[config.mk]
export PLATFORM = asap7
export DESIGN_NAME = ahb_lite_req_arbiter
export DESIGN_NICKNAME = d
export VERILOG_FILES = /design/src/rtl/ahb_lite_req_arbiter.sv
export SDC_FILE = /design/constraint.sdc
export NUM_CORES = 1
export LEC_CHECK = 0
export BUFFER_PORTS_ARGS = -buffer_cell BUFx4_ASAP7_75t_R
export CAP_MARGIN = 20
export CORE_AREA = 1 1 14.7 14.9
export CORNER = TC
export CTS_CLUSTER_SIZE = 25
export DETAILED_ROUTE_END_ITERATION = 10
export DIE_AREA = 0 0 15.7 15.9
export PLACE_DENSITY = 0.8
export REMOVE_ABC_BUFFERS = 1
export SKIP_CTS_REPAIR_TIMING = 1
export SYNTH_ARGS = -nofsm -noshare
export SYNTH_HDL_FRONTEND = slang
export SYNTH_SLANG_ARGS = --single-unit
[constraint.sdc]
# times in ps, capacitances in fF
create_clock -name HCLK -period 330 [get_ports HCLK]
set_clock_uncertainty 10 [all_clocks]
set_input_delay 66 -clock HCLK [delete_from_list [all_inputs] [get_ports HCLK]]
set_output_delay 66 -clock HCLK [all_outputs]
set_load 1 [all_outputs]
[src/rtl/ahb_lite_req_arbiter.sv]
// Round-robin arbiter fronting one AHB-lite slave for NREQ clients.
// Single NONSEQ transfers, HREADY wait states, replay after ERROR.
module ahb_lite_req_arbiter #(
  parameter int          NREQ      = 2,
  parameter int          ADDR_W    = 32,
  parameter int          DATA_W    = 32,
  parameter logic [3:0]  HPROT_VAL = 4'b0011
) (
  input  logic                     HCLK,
  input  logic                     HRESETn,
  input  logic [NREQ-1:0]          req_valid,
  output logic [NREQ-1:0]          req_ready,
  input  logic [NREQ-1:0]          req_write,
  input  logic [NREQ*ADDR_W-1:0]   req_addr,
  input  logic [NREQ*DATA_W-1:0]   req_wdata,
  input  logic [NREQ*3-1:0]        req_size,
  output logic [NREQ-1:0]          rsp_valid,
  output logic [DATA_W-1:0]        rsp_rdata,
  output logic                     rsp_err,
  output logic                     HSEL,
  output logic [ADDR_W-1:0]        HADDR,
  output logic [1:0]               HTRANS,
  output logic                     HWRITE,
  output logic [2:0]               HSIZE,
  output logic [2:0]               HBURST,
  output logic [3:0]               HPROT,
  output logic [DATA_W-1:0]        HWDATA,
  input  logic [DATA_W-1:0]        HRDATA,
  input  logic                     HREADY,
  input  logic                     HRESP
);

  localparam int IW = (NREQ > 1) ? $clog2(NREQ) : 1;
  localparam logic [1:0] TR_IDLE   = 2'b00;
  localparam logic [1:0] TR_NONSEQ = 2'b10;

  logic [IW-1:0]     ptr_q;
  logic              a_vld_q;
  logic [ADDR_W-1:0] haddr_q;
  logic              hwrite_q;
  logic [2:0]        hsize_q;
  logic [IW-1:0]     a_own_q;
  logic [DATA_W-1:0] pend_q;
  logic              d_vld_q;
  logic [IW-1:0]     d_own_q;
  logic              d_wr_q;
  logic [DATA_W-1:0] hwdata_q;
  logic              replay_q;
  logic [NREQ-1:0]   rsp_vld_q;
  logic [DATA_W-1:0] rsp_rdata_q;
  logic              rsp_err_q;

  logic              win_found;
  logic [IW-1:0]     win_idx;
  logic [IW-1:0]     cand;
  logic [NREQ-1:0]   win_oh;
  logic [NREQ-1:0]   own_oh;
  logic [ADDR_W-1:0] win_addr;
  logic [DATA_W-1:0] win_wdata;
  logic [2:0]        win_size;
  logic              win_write;
  logic              accept;

  // Search starts just past the last granted client.
  always_comb begin
    win_found = 1'b0;
    win_idx   = '0;
    cand      = '0;
    for (int k = 1; k <= NREQ; k++) begin
      cand = IW'((int'(ptr_q) + k) % NREQ);
      if (!win_found && req_valid[cand]) begin
        win_found = 1'b1;
        win_idx   = cand;
      end
    end
  end

  always_comb begin
    win_oh = '0;
    win_oh[win_idx] = 1'b1;
  end

  always_comb begin
    own_oh = '0;
    own_oh[d_own_q] = 1'b1;
  end

  assign win_addr  = req_addr[win_idx*ADDR_W +: ADDR_W];
  assign win_wdata = req_wdata[win_idx*DATA_W +: DATA_W];
  assign win_size  = req_size[win_idx*3 +: 3];
  assign win_write = req_write[win_idx];

  assign accept    = HREADY && !replay_q && win_found;
  assign req_ready = accept ? win_oh : '0;

  always_ff @(posedge HCLK or negedge HRESETn) begin
    if (!HRESETn) begin
      ptr_q       <= '0;
      a_vld_q     <= 1'b0;
      haddr_q     <= '0;
      hwrite_q    <= 1'b0;
      hsize_q     <= '0;
      a_own_q     <= '0;
      pend_q      <= '0;
      d_vld_q     <= 1'b0;
      d_own_q     <= '0;
      d_wr_q      <= 1'b0;
      hwdata_q    <= '0;
      replay_q    <= 1'b0;
      rsp_vld_q   <= '0;
      rsp_rdata_q <= '0;
      rsp_err_q   <= 1'b0;
    end else if (HREADY) begin
      rsp_vld_q <= d_vld_q ? own_oh : '0;
      if (d_vld_q) begin
        rsp_rdata_q <= d_wr_q ? '0 : HRDATA;
        rsp_err_q   <= HRESP;
      end
      d_vld_q  <= a_vld_q;
      d_own_q  <= a_own_q;
      d_wr_q   <= hwrite_q;
      hwdata_q <= pend_q;
      if (replay_q) begin
        a_vld_q  <= 1'b1;
        replay_q <= 1'b0;
      end else if (win_found) begin
        a_vld_q  <= 1'b1;
        haddr_q  <= win_addr;
        hwrite_q <= win_write;
        hsize_q  <= win_size;
        a_own_q  <= win_idx;
        pend_q   <= win_wdata;
        ptr_q    <= win_idx;
      end else begin
        a_vld_q <= 1'b0;
      end
    end else begin
      rsp_vld_q <= '0;
      // First ERROR cycle: cancel the queued address phase for reissue.
      if (d_vld_q && HRESP) begin
        a_vld_q  <= 1'b0;
        replay_q <= replay_q | a_vld_q;
      end
    end
  end

  assign HSEL      = a_vld_q;
  assign HTRANS    = a_vld_q ? TR_NONSEQ : TR_IDLE;
  assign HADDR     = haddr_q;
  assign HWRITE    = hwrite_q;
  assign HSIZE     = hsize_q;
  assign HBURST    = 3'b000;
  assign HPROT     = HPROT_VAL;
  assign HWDATA    = hwdata_q;
  assign rsp_valid = rsp_vld_q;
  assign rsp_rdata = rsp_rdata_q;
  assign rsp_err   = rsp_err_q;

endmodule

==> results.cfg, run 1 <==
[flow_run]
drv_cap = 0

[drt]
m4WireLength_microns = 457
drt-m2-wl_microns = 761
via_per_inst = 6.57
drt_iter0_markers = 203
postRouteAntennaNets = 0
routedWlPerCell_microns = 2.15
drc = 0
drt-total-wl_microns = 2330
wl_m3_microns = 993
vias = 7132
firstDrtPassIters = 4

[grt]
grt_use_total_pct = 11.2
grt.overflow.total = 0
grt_pass1_wl_microns = 3490
grt_max_degree = 55
grt_pass1_vias = 6701

[worst_setup_path]
startpoint = replay_q
r2r-start = replay_q
required_ps = 254
cp-end-kind = output port
cp.arrival_ps = 245
cp-start-kind = flop
critPathSlowestCell = DFFASRHQNx1
endpoint = req_ready[0]
path_cells = AND2x4 -> OA211x2 -> BUFx4f
crit_type = flop to output port
reg2reg_slack_ps = 62
critPathMaxFanout = 4
reg2reg_to = pend_q[24]
cpPeakStageDelay_ps = 66
r2r_cells = 5

[synthesis]
synth_area_per_cell_sq_um = 0.162
yosysWarningCount = 1
synth.cell_area_sq_um = 90.1
syn_inst = 555
synth.distinct_cells = 19
async_flop_share_pct = 100
ys_seq_area_share_pct = 59.3
ys.flop_type = DFFASRHQNx1
ys_seq_elements = 141

[clocking]
cts_tree = done
htree_levels = 4
insertion_delay_ps = 82
path_clk_slew_ps = 15
root_buffer = BUFx4
cts-buffers-inserted = 17
cts.path.max_buffers = 2
clock_sinks = 141

[run_status]
status = completed

[layout]
area_growth_pct = 45.9
final.fill_count = 950
drive_above_1_share_pct = 44.9
num-nets-final = 1144
insertedDiodeCount = 0
layoutNonFillerInstCount = 1085
fin_util_pct = 69.9

[timing]
max_slew.worst_pin.slew_ps = 138
setup_viol = 0
maxSlewHeadroom_pct = 56.9
fmax_ghz = 3.12
rsz0062_at_grt = false
layout_min_cycle_time_ps = 321
finalHoldViolCount = 0
finalCritPeriodShare_pct = 97.1
setup_slack_ps = 9.42
fin_tns_setup_ps = 0
slew_viol_final = 0

[die]
start_util_pct = 47.9
io_pins = 289
core_region_area_sq_um = 188
rows = 51
die_h_microns = 15.9
die_area_sq_um = 250
fp.dieW_microns = 15.7

[placement]
io_buffers = 280
hpwl_microns = 1780
routabilityCongestion = 0.593
place_ws_ps = 46.5
post-place-cells = 1050

[min_path]
min_path_type = input port to asynchronous set/reset pin

[power]
total_power_uw = 1550
leakage_uw = 0.0939
peakVddDrop_mv = 4.19
p_per_area_nw_per_um2 = 11800
==> stage by stage <==
stage	area [sq um]	hold slack, ps
floorplan	92.3	34.8
global placement	126	57.1
detailed placement	126	59.4
CTS	131	-4.51
global route	131	2.32
finish	131	7.59
==> power by group <==
part	switching, uW	leakage [uW]	internal (uW)
Combinational	191	0.0624	273
Sequential	42.4	0.0240	541
Clock	210	0.00760	287
Total	444	0.0939	1100
==> flip-flops by register name (all words and copies together), names as in the netlist <==
| name | flops |
|---|---|
| HSIZE | 3 |
| HSEL | 1 |
| replay_q | 1 |
| HWDATA | 32 |
| pend_q | 32 |
| d_vld_q | 1 |
| rsp_err | 1 |
| a_own_q | 1 |
| rsp_rdata | 32 |
| d_wr_q | 1 |
| rsp_valid | 2 |
| d_own_q | 1 |
| HWRITE | 1 |
| HADDR | 32 |
==> worst max-delay path, delay by kind of cell (launching register included) <==
kind,cells,cell delay (ps)
simple gates,1,27
compound gates,1,45
flops,1,66
buf+inv,1,24
==> metal layers <==
metal | global-route usage (%) | vias up | part of all wire, %
M1 | - | 2578 | -
M2 | 23.8 | 3811 | 33
M3 | 19.2 | 626 | 43
M4 | 9.09 | 117 | 20
M5 | 4.15 | 0 | 5.0
M6 | 0 | 0 | 0
M7 | 0 | - | 0
==> layout make-up <==
class / count / area (sq um) / area share [%]
tie cells: 149 / 6.52 / 4.96
well taps: 102 / 2.97 / 2.26
clock buffers: 22 / 4.36 / 3.32
clock inverters: 10 / 0.919 / 0.699
repair buffers: 301 / 30.8 / 23.5
multi-input cells: 217 / 26.1 / 19.9
inverters: 143 / 6.25 / 4.76
flip-flops and latches: 141 / 53.5 / 40.7
==> worst min-delay path by stage <==
stage / endpoint / slack, ps / depth (start not counted)
after floorplan: HADDR[0] / 35 / 0
after global placement: rsp_valid[1] / 57 / 1
after detailed placement: rsp_valid[1] / 59 / 1
after CTS: rsp_rdata[11] / -5 / 1
after global routing: HADDR[8] / 2 / 2
final: rsp_rdata[11] / 8 / 2
==> cells in the mapped netlist (2+ instances only) <==
| master | number | area, sq um |
|---|---|---|
| INVx1 | 143 | 6.25 |
| DFFASRHQNx1 | 141 | 53.5 |
| AO222x2 | 68 | 11.9 |
| BUFx2 | 46 | 3.35 |
| NAND2x1 | 36 | 3.15 |
| OA21x2 | 36 | 3.67 |
| AO21x1 | 35 | 3.06 |
| AND4x1 | 32 | 3.27 |
| AND3x1 | 3 | 0.262 |
| BUFx3 | 3 | 0.262 |
| OA211x2 | 3 | 0.350 |
| BUFx6f | 2 | 0.292 |
==> cells by family (layout without fill, tap and decap cells) <==
group,count (synthesis),count (layout),share of synthesized area [%]
AOI/OAI and AO/OA,143,143,21.2
buffers and inverters,195,476,11.6
DFF,141,141,59.3
other,2,149,0.0971
and+or+nand+nor,74,74,7.77
==> cells in the final DEF, fill, tap and decap left out <==
cell type    count
AND2x4           1
AND3x1           3
AND4x1          32
AO21x1          35
AO222x2         68
BUFx10          21
BUFx2            1
BUFx3           14
BUFx4          279
BUFx4f           2
BUFx6f           5
BUFx8            1
DFFASRHQNx1    141
INVx1          143
INVx3            2
INVx4            4
INVx5            3
INVx6            1
NAND2x1         36
NOR2x1           1
OA211x2          3
OA21x2          36
OAI21x1          1
OR3x1            1
TIEHIx1        143
TIELOx1          6
No activity file was read; power rests on OpenSTA's default activity.
==> run 2: changes to the inputs <==
--- a/config.mk
+++ b/config.mk
@@ -5,14 +5,14 @@
 export SDC_FILE = /design/constraint.sdc
 export NUM_CORES = 1
 export LEC_CHECK = 0
-export BUFFER_PORTS_ARGS = -buffer_cell BUFx4_ASAP7_75t_R
+export BUFFER_PORTS_ARGS = -buffer_cell BUFx3_ASAP7_75t_R
 export CAP_MARGIN = 20
 export CORE_AREA = 1 1 14.7 14.9
 export CORNER = TC
 export CTS_CLUSTER_SIZE = 25
 export DETAILED_ROUTE_END_ITERATION = 10
 export DIE_AREA = 0 0 15.7 15.9
-export PLACE_DENSITY = 0.8
+export PLACE_DENSITY = 0.86
 export REMOVE_ABC_BUFFERS = 1
 export SKIP_CTS_REPAIR_TIMING = 1
 export SYNTH_ARGS = -nofsm -noshare
==> run 2 against run 1 <==
Compared with the run above:
- hold slack worse by 5.3 ps
- cell area up 4.6%
- die area unchanged
- largest cell class unchanged
- first-iteration DRC count up 18%
- largest power group unchanged
- critical path depth unchanged
- critical path type unchanged
- clock-buffer cell count up 2
- non-clock buffer count up 142
- combinational power up 11%
- final cell count up 13%
==> results.cfg, run 2 (synthesis results as in run 1) <==
[grt]
grt_util_m4_pct = 8.19
grt_pass1_vias = 6728
grt_max_degree = 56
grt.overflow.total = 0
m3_usage_pct = 20.1
grt_pass1_wl_microns = 3470
grt_use_total_pct = 11.1
m2_usage_pct = 23.7
busiest_layer = M2

[worst_setup_path]
critPathSlowestCell = DFFASRHQNx1
path_cells = AND2x4 -> OA211x2 -> BUFx6f
cp-end-kind = output port
cp-start-kind = flop
cp.arrival_ps = 250
critPathMaxFanout = 7
crit_type = flop to output port
cp_top_family = flip-flops
cp.buffers_inverters = 1
required_ps = 254
cpPeakStageDelay_ps = 65

[clocking]
cts.path.max_buffers = 2
cts-buffers-inserted = 17
root_buffer = BUFx4
htree_levels = 4
cts_tree = done
path_clk_slew_ps = 16
clock_sinks = 141
insertion_delay_ps = 86

[layout]
insertedDiodeCount = 0
num-nets-final = 1286
area_growth_pct = 52.7
mostFrequentLayoutCell = BUFx3
drive_above_1_share_pct = 51.8
fin_area_sq_um = 137
layoutNonFillerInstCount = 1226
final.fill_count = 774
fin_util_pct = 73.1
mostFrequentLayoutCells = 295 x BUFx3, 143 x TIEHIx1, 143 x INVx1, 143 x BUFx2, 141 x DFFASRHQNx1

[power]
leakage_uw = 0.0988
total_power_uw = 1590
peakVddDrop_mv = 3.93
p_per_area_nw_per_um2 = 11600

[timing]
finalCritPeriodShare_pct = 98.9
fmax_ghz = 3.06
maxSlewHeadroom_pct = 45.6
finalHoldViolCount = 0
rsz0062_at_grt = true
slew_viol_final = 0
holdWs_ps = 2.34
max_slew.worst_pin.slew_ps = 174
setup_viol = 0
layout_min_cycle_time_ps = 326

[die]
start_util_pct = 47.9
rows = 51
io_pins = 289
die_area_sq_um = 250
core_region_area_sq_um = 188
die_h_microns = 15.9
fp.dieW_microns = 15.7

[drt]
routedWlPerCell_microns = 2.13
drt-m2-wl_microns = 782
drc = 0
drt-total-wl_microns = 2610
vias = 8126
m4WireLength_microns = 501
via_per_inst = 6.63
wl_m3_microns = 1210
firstDrtPassIters = 6
postRouteAntennaNets = 0
drt_iter0_markers = 239

[min_path]
min_path_type = input port to flop

[run_status]
status = completed

[placement]
io_buffers = 280
placed_area_sq_um = 122
post-place-cells = 1049
hpwl_microns = 1760
routabilityCongestion = 0.601

[flow_run]
drv_cap = 0
-- run 2: cell count changes in the layout (fill, tap and decap cells not counted) --
cell,previous run,this run
BUFx3,14,295
BUFx8,1,2
BUFx10,21,20
INVx6,1,0
BUFx4,279,2
INVx5,3,1
BUFx2,1,143
BUFx4f,2,0
-- run 2: final timing paths --
path,from,end,slack [ps],cells after the start
hold / removal,HRDATA[2],rsp_rdata[2],2,3
setup reg to reg,replay_q,HADDR[13],34,6
setup / recovery,replay_q,req_ready[1],4,3
max in group asynchronous,HRESETn,HADDR[20],194,3
min in group asynchronous,HRESETn,rsp_rdata[23],3,2
hold reg to reg,pend_q[10],HWDATA[10],55,2
-- run 2: where the power goes --
| part | internal [uW] | leakage, uW | switching [uW] |
|---|---|---|---|
| logic | 296 | 0.0673 | 220 |
| registers | 541 | 0.0240 | 40.7 |
| clock network | 295 | 0.00749 | 201 |
-- run 2: tightest hold or removal path: stages --
cell    delay [ps]
BUFx3           14
AND4x1          15
AO21x1          18
-- run 2: area by class of cell --
class	instances	area, sq um	share of cell area, %
Inverter	143	6.25	4.55
Sequential cell	141	53.5	38.9
Tap cell	102	2.97	2.16
Clock inverter	7	0.598	0.435
Multi-Input combinational cell	217	26.1	19.0
Tie cell	149	6.52	4.74
Timing Repair Buffer	443	37.0	26.9
Clock buffer	24	4.61	3.35
-- run 2: stage by stage --
stage | setup TNS (ps) | setup WS, ps
final | 0 | 3.53
after global routing | -5.16 | -5.16
after CTS | -15.6 | -11.1
after detailed placement | 0 | 50.4
after global placement | 0 | 52.7
after floorplan | -568 | -7.23
-- run 2: metal layers --
| metal | vias to the layer above | part of all wire [%] |
|---|---|---|
| M1 | 2861 | - |
| M2 | 4253 | 30 |
| M3 | 870 | 46 |
| M4 | 140 | 19 |
| M5 | 2 | 4.3 |
| M6 | 0 | 0 |
| M7 | - | 0 |
==> run 3: changes to the inputs <==
--- a/config.mk
+++ b/config.mk
@@ -9,6 +9,7 @@
 export CAP_MARGIN = 20
 export CORE_AREA = 1 1 14.7 14.9
 export CORNER = TC
+export CTS_BUF_LIST = BUFx8_ASAP7_75t_R
 export CTS_CLUSTER_SIZE = 25
 export DETAILED_ROUTE_END_ITERATION = 10
 export DIE_AREA = 0 0 15.7 15.9
==> run 3 against run 2 <==
Compared with the run above:
- sequential share of layout area rose by 3.6 points
- register-to-register slack improved by 30 ps
- first-iteration DRC count increased by 2.5%
- critical path type unchanged
- non-clock buffer count is 146 lower
- clock power is 20% lower
- cell area is 8.6% lower
- total power down 11%
- maximum frequency increased by 2.9%
- die area stayed put
==> results.cfg, run 3 (synthesis results as in run 1) <==
[run_status]
status = completed

[clocking]
cts.path.max_buffers = 2
cts_tree = done
path_clk_slew_ps = 16
root_buffer = BUFx8
insertion_delay_ps = 65
clock_sinks = 141
cts-buffers-inserted = 17
htree_levels = 4

[min_path]
min_path_type = input port to asynchronous set/reset pin

[worst_setup_path]
cp.arrival_ps = 241
reg2reg_slack_ps = 64
cp_top_family = flip-flops
critPathSlowestCell = DFFASRHQNx1
reg2reg_to = pend_q[26]
crit_type = flop to output port
critPathMaxFanout = 12
cp-end-kind = output port
r2r-start = replay_q
cp-start-kind = flop
cpPeakStageDelay_ps = 64
startpoint = replay_q
cp.buffers_inverters = 1
path_cells = AND2x4 -> OA211x2 -> BUFx3
r2r_cells = 4
required_ps = 254

[die]
fp.dieW_microns = 15.7
die_h_microns = 15.9
io_pins = 289
start_util_pct = 47.9
die_area_sq_um = 250
core_region_area_sq_um = 188
rows = 51

[power]
peakVddDrop_mv = 3.52
leakage_uw = 0.0861
p_per_area_nw_per_um2 = 11300

[layout]
insertedDiodeCount = 0
area_growth_pct = 39.6
seqCellArea_sq_um = 53.5
final.fill_count = 908
fin_util_pct = 66.8
drive_above_1_share_pct = 44.5
multi_input_area_sq_um = 26.1
mostFrequentLayoutCells = 292 x BUFx3, 144 x INVx1, 143 x TIEHIx1, 141 x DFFASRHQNx1, 68 x AO222x2
num-nets-final = 1140
mostFrequentLayoutCell = BUFx3

[timing]
holdWs_ps = 8.66
rsz0062_at_grt = false
finalCritPeriodShare_pct = 96.1
finalHoldViolCount = 0
layout_min_cycle_time_ps = 317
slew_viol_final = 0
max_slew.worst_pin.slew_ps = 171
fmax_ghz = 3.15
fin_tns_setup_ps = 0
setup_viol = 0
maxSlewHeadroom_pct = 46.5

[drt]
drc = 0
wl_m3_microns = 997
routedWlPerCell_microns = 2.11
drt_iter0_markers = 245
via_per_inst = 6.64
m4WireLength_microns = 462
drt-m2-wl_microns = 718
vias = 7173
postRouteAntennaNets = 0
drt-total-wl_microns = 2280
firstDrtPassIters = 4

[flow_run]
drv_cap = 0

[grt]
grt_pass1_wl_microns = 3470
grt_use_total_pct = 11.2
grt_max_degree = 56
grt.overflow.total = 0
grt_pass1_vias = 6717

[placement]
io_buffers = 280
routabilityCongestion = 0.601
hpwl_microns = 1760
run 3: changes by cell type in the layout (fill, tap and decap cells not counted):
cell    previous run  this run
BUFx10            20         0
BUFx3            295       292
INVx2              0         4
BUFx4              2         1
BUFx8              2        19
INVx1            143       144
BUFx6f             5         4
BUFx2            143         0
run 3: layout make-up:
type | instances | share of cell area, %
Clock buffer | 19 | 2.64
Clock inverter | 12 | 0.696
Inverter | 143 | 4.98
Multi-Input combinational cell | 217 | 20.8
Sequential cell | 141 | 42.5
Tap cell | 102 | 2.37
Tie cell | 149 | 5.18
Timing Repair Buffer | 297 | 20.9
run 3: routing by layer:
| layer | global-route usage (%) | up-vias | part of all wire (%) |
|---|---|---|---|
| M1 | - | 2569 | - |
| M2 | 23.7 | 3804 | 32 |
| M3 | 20.0 | 686 | 44 |
| M4 | 8.43 | 114 | 20 |
| M5 | 3.52 | 0 | 4.3 |
| M6 | 0 | 0 | 0 |
| M7 | 0 | - | 0 |
run 3: through the flow:
| step | worst slack (ps) | std cells | cell area [sq um] | power (uW) |
|---|---|---|---|---|
| floorplan | -7.23 | 650 | 92.3 | 816 |
| global placement | 52.7 | 1049 | 122 | 1020 |
| detailed placement | 50.4 | 1049 | 122 | 1030 |
| CTS | 10.1 | 1080 | 126 | 1420 |
| global route | 1.36 | 1080 | 126 | 1460 |
| finish | 12.9 | 1080 | 126 | 1420 |
run 3: worst max-delay path by stage:
stage,endpoint,cells past startpoint
after floorplan,rsp_err,3
after global placement,pend_q[23],5
after detailed placement,pend_q[22],5
after CTS,req_ready[0],3
after global routing,req_ready[0],3
final,req_ready[0],3
run 3: power by group:
| group | switching, uW | internal, uW |
|---|---|---|
| Sequential | 39.6 | 540 |
| Clock | 190 | 207 |
| Combinational | 195 | 244 |
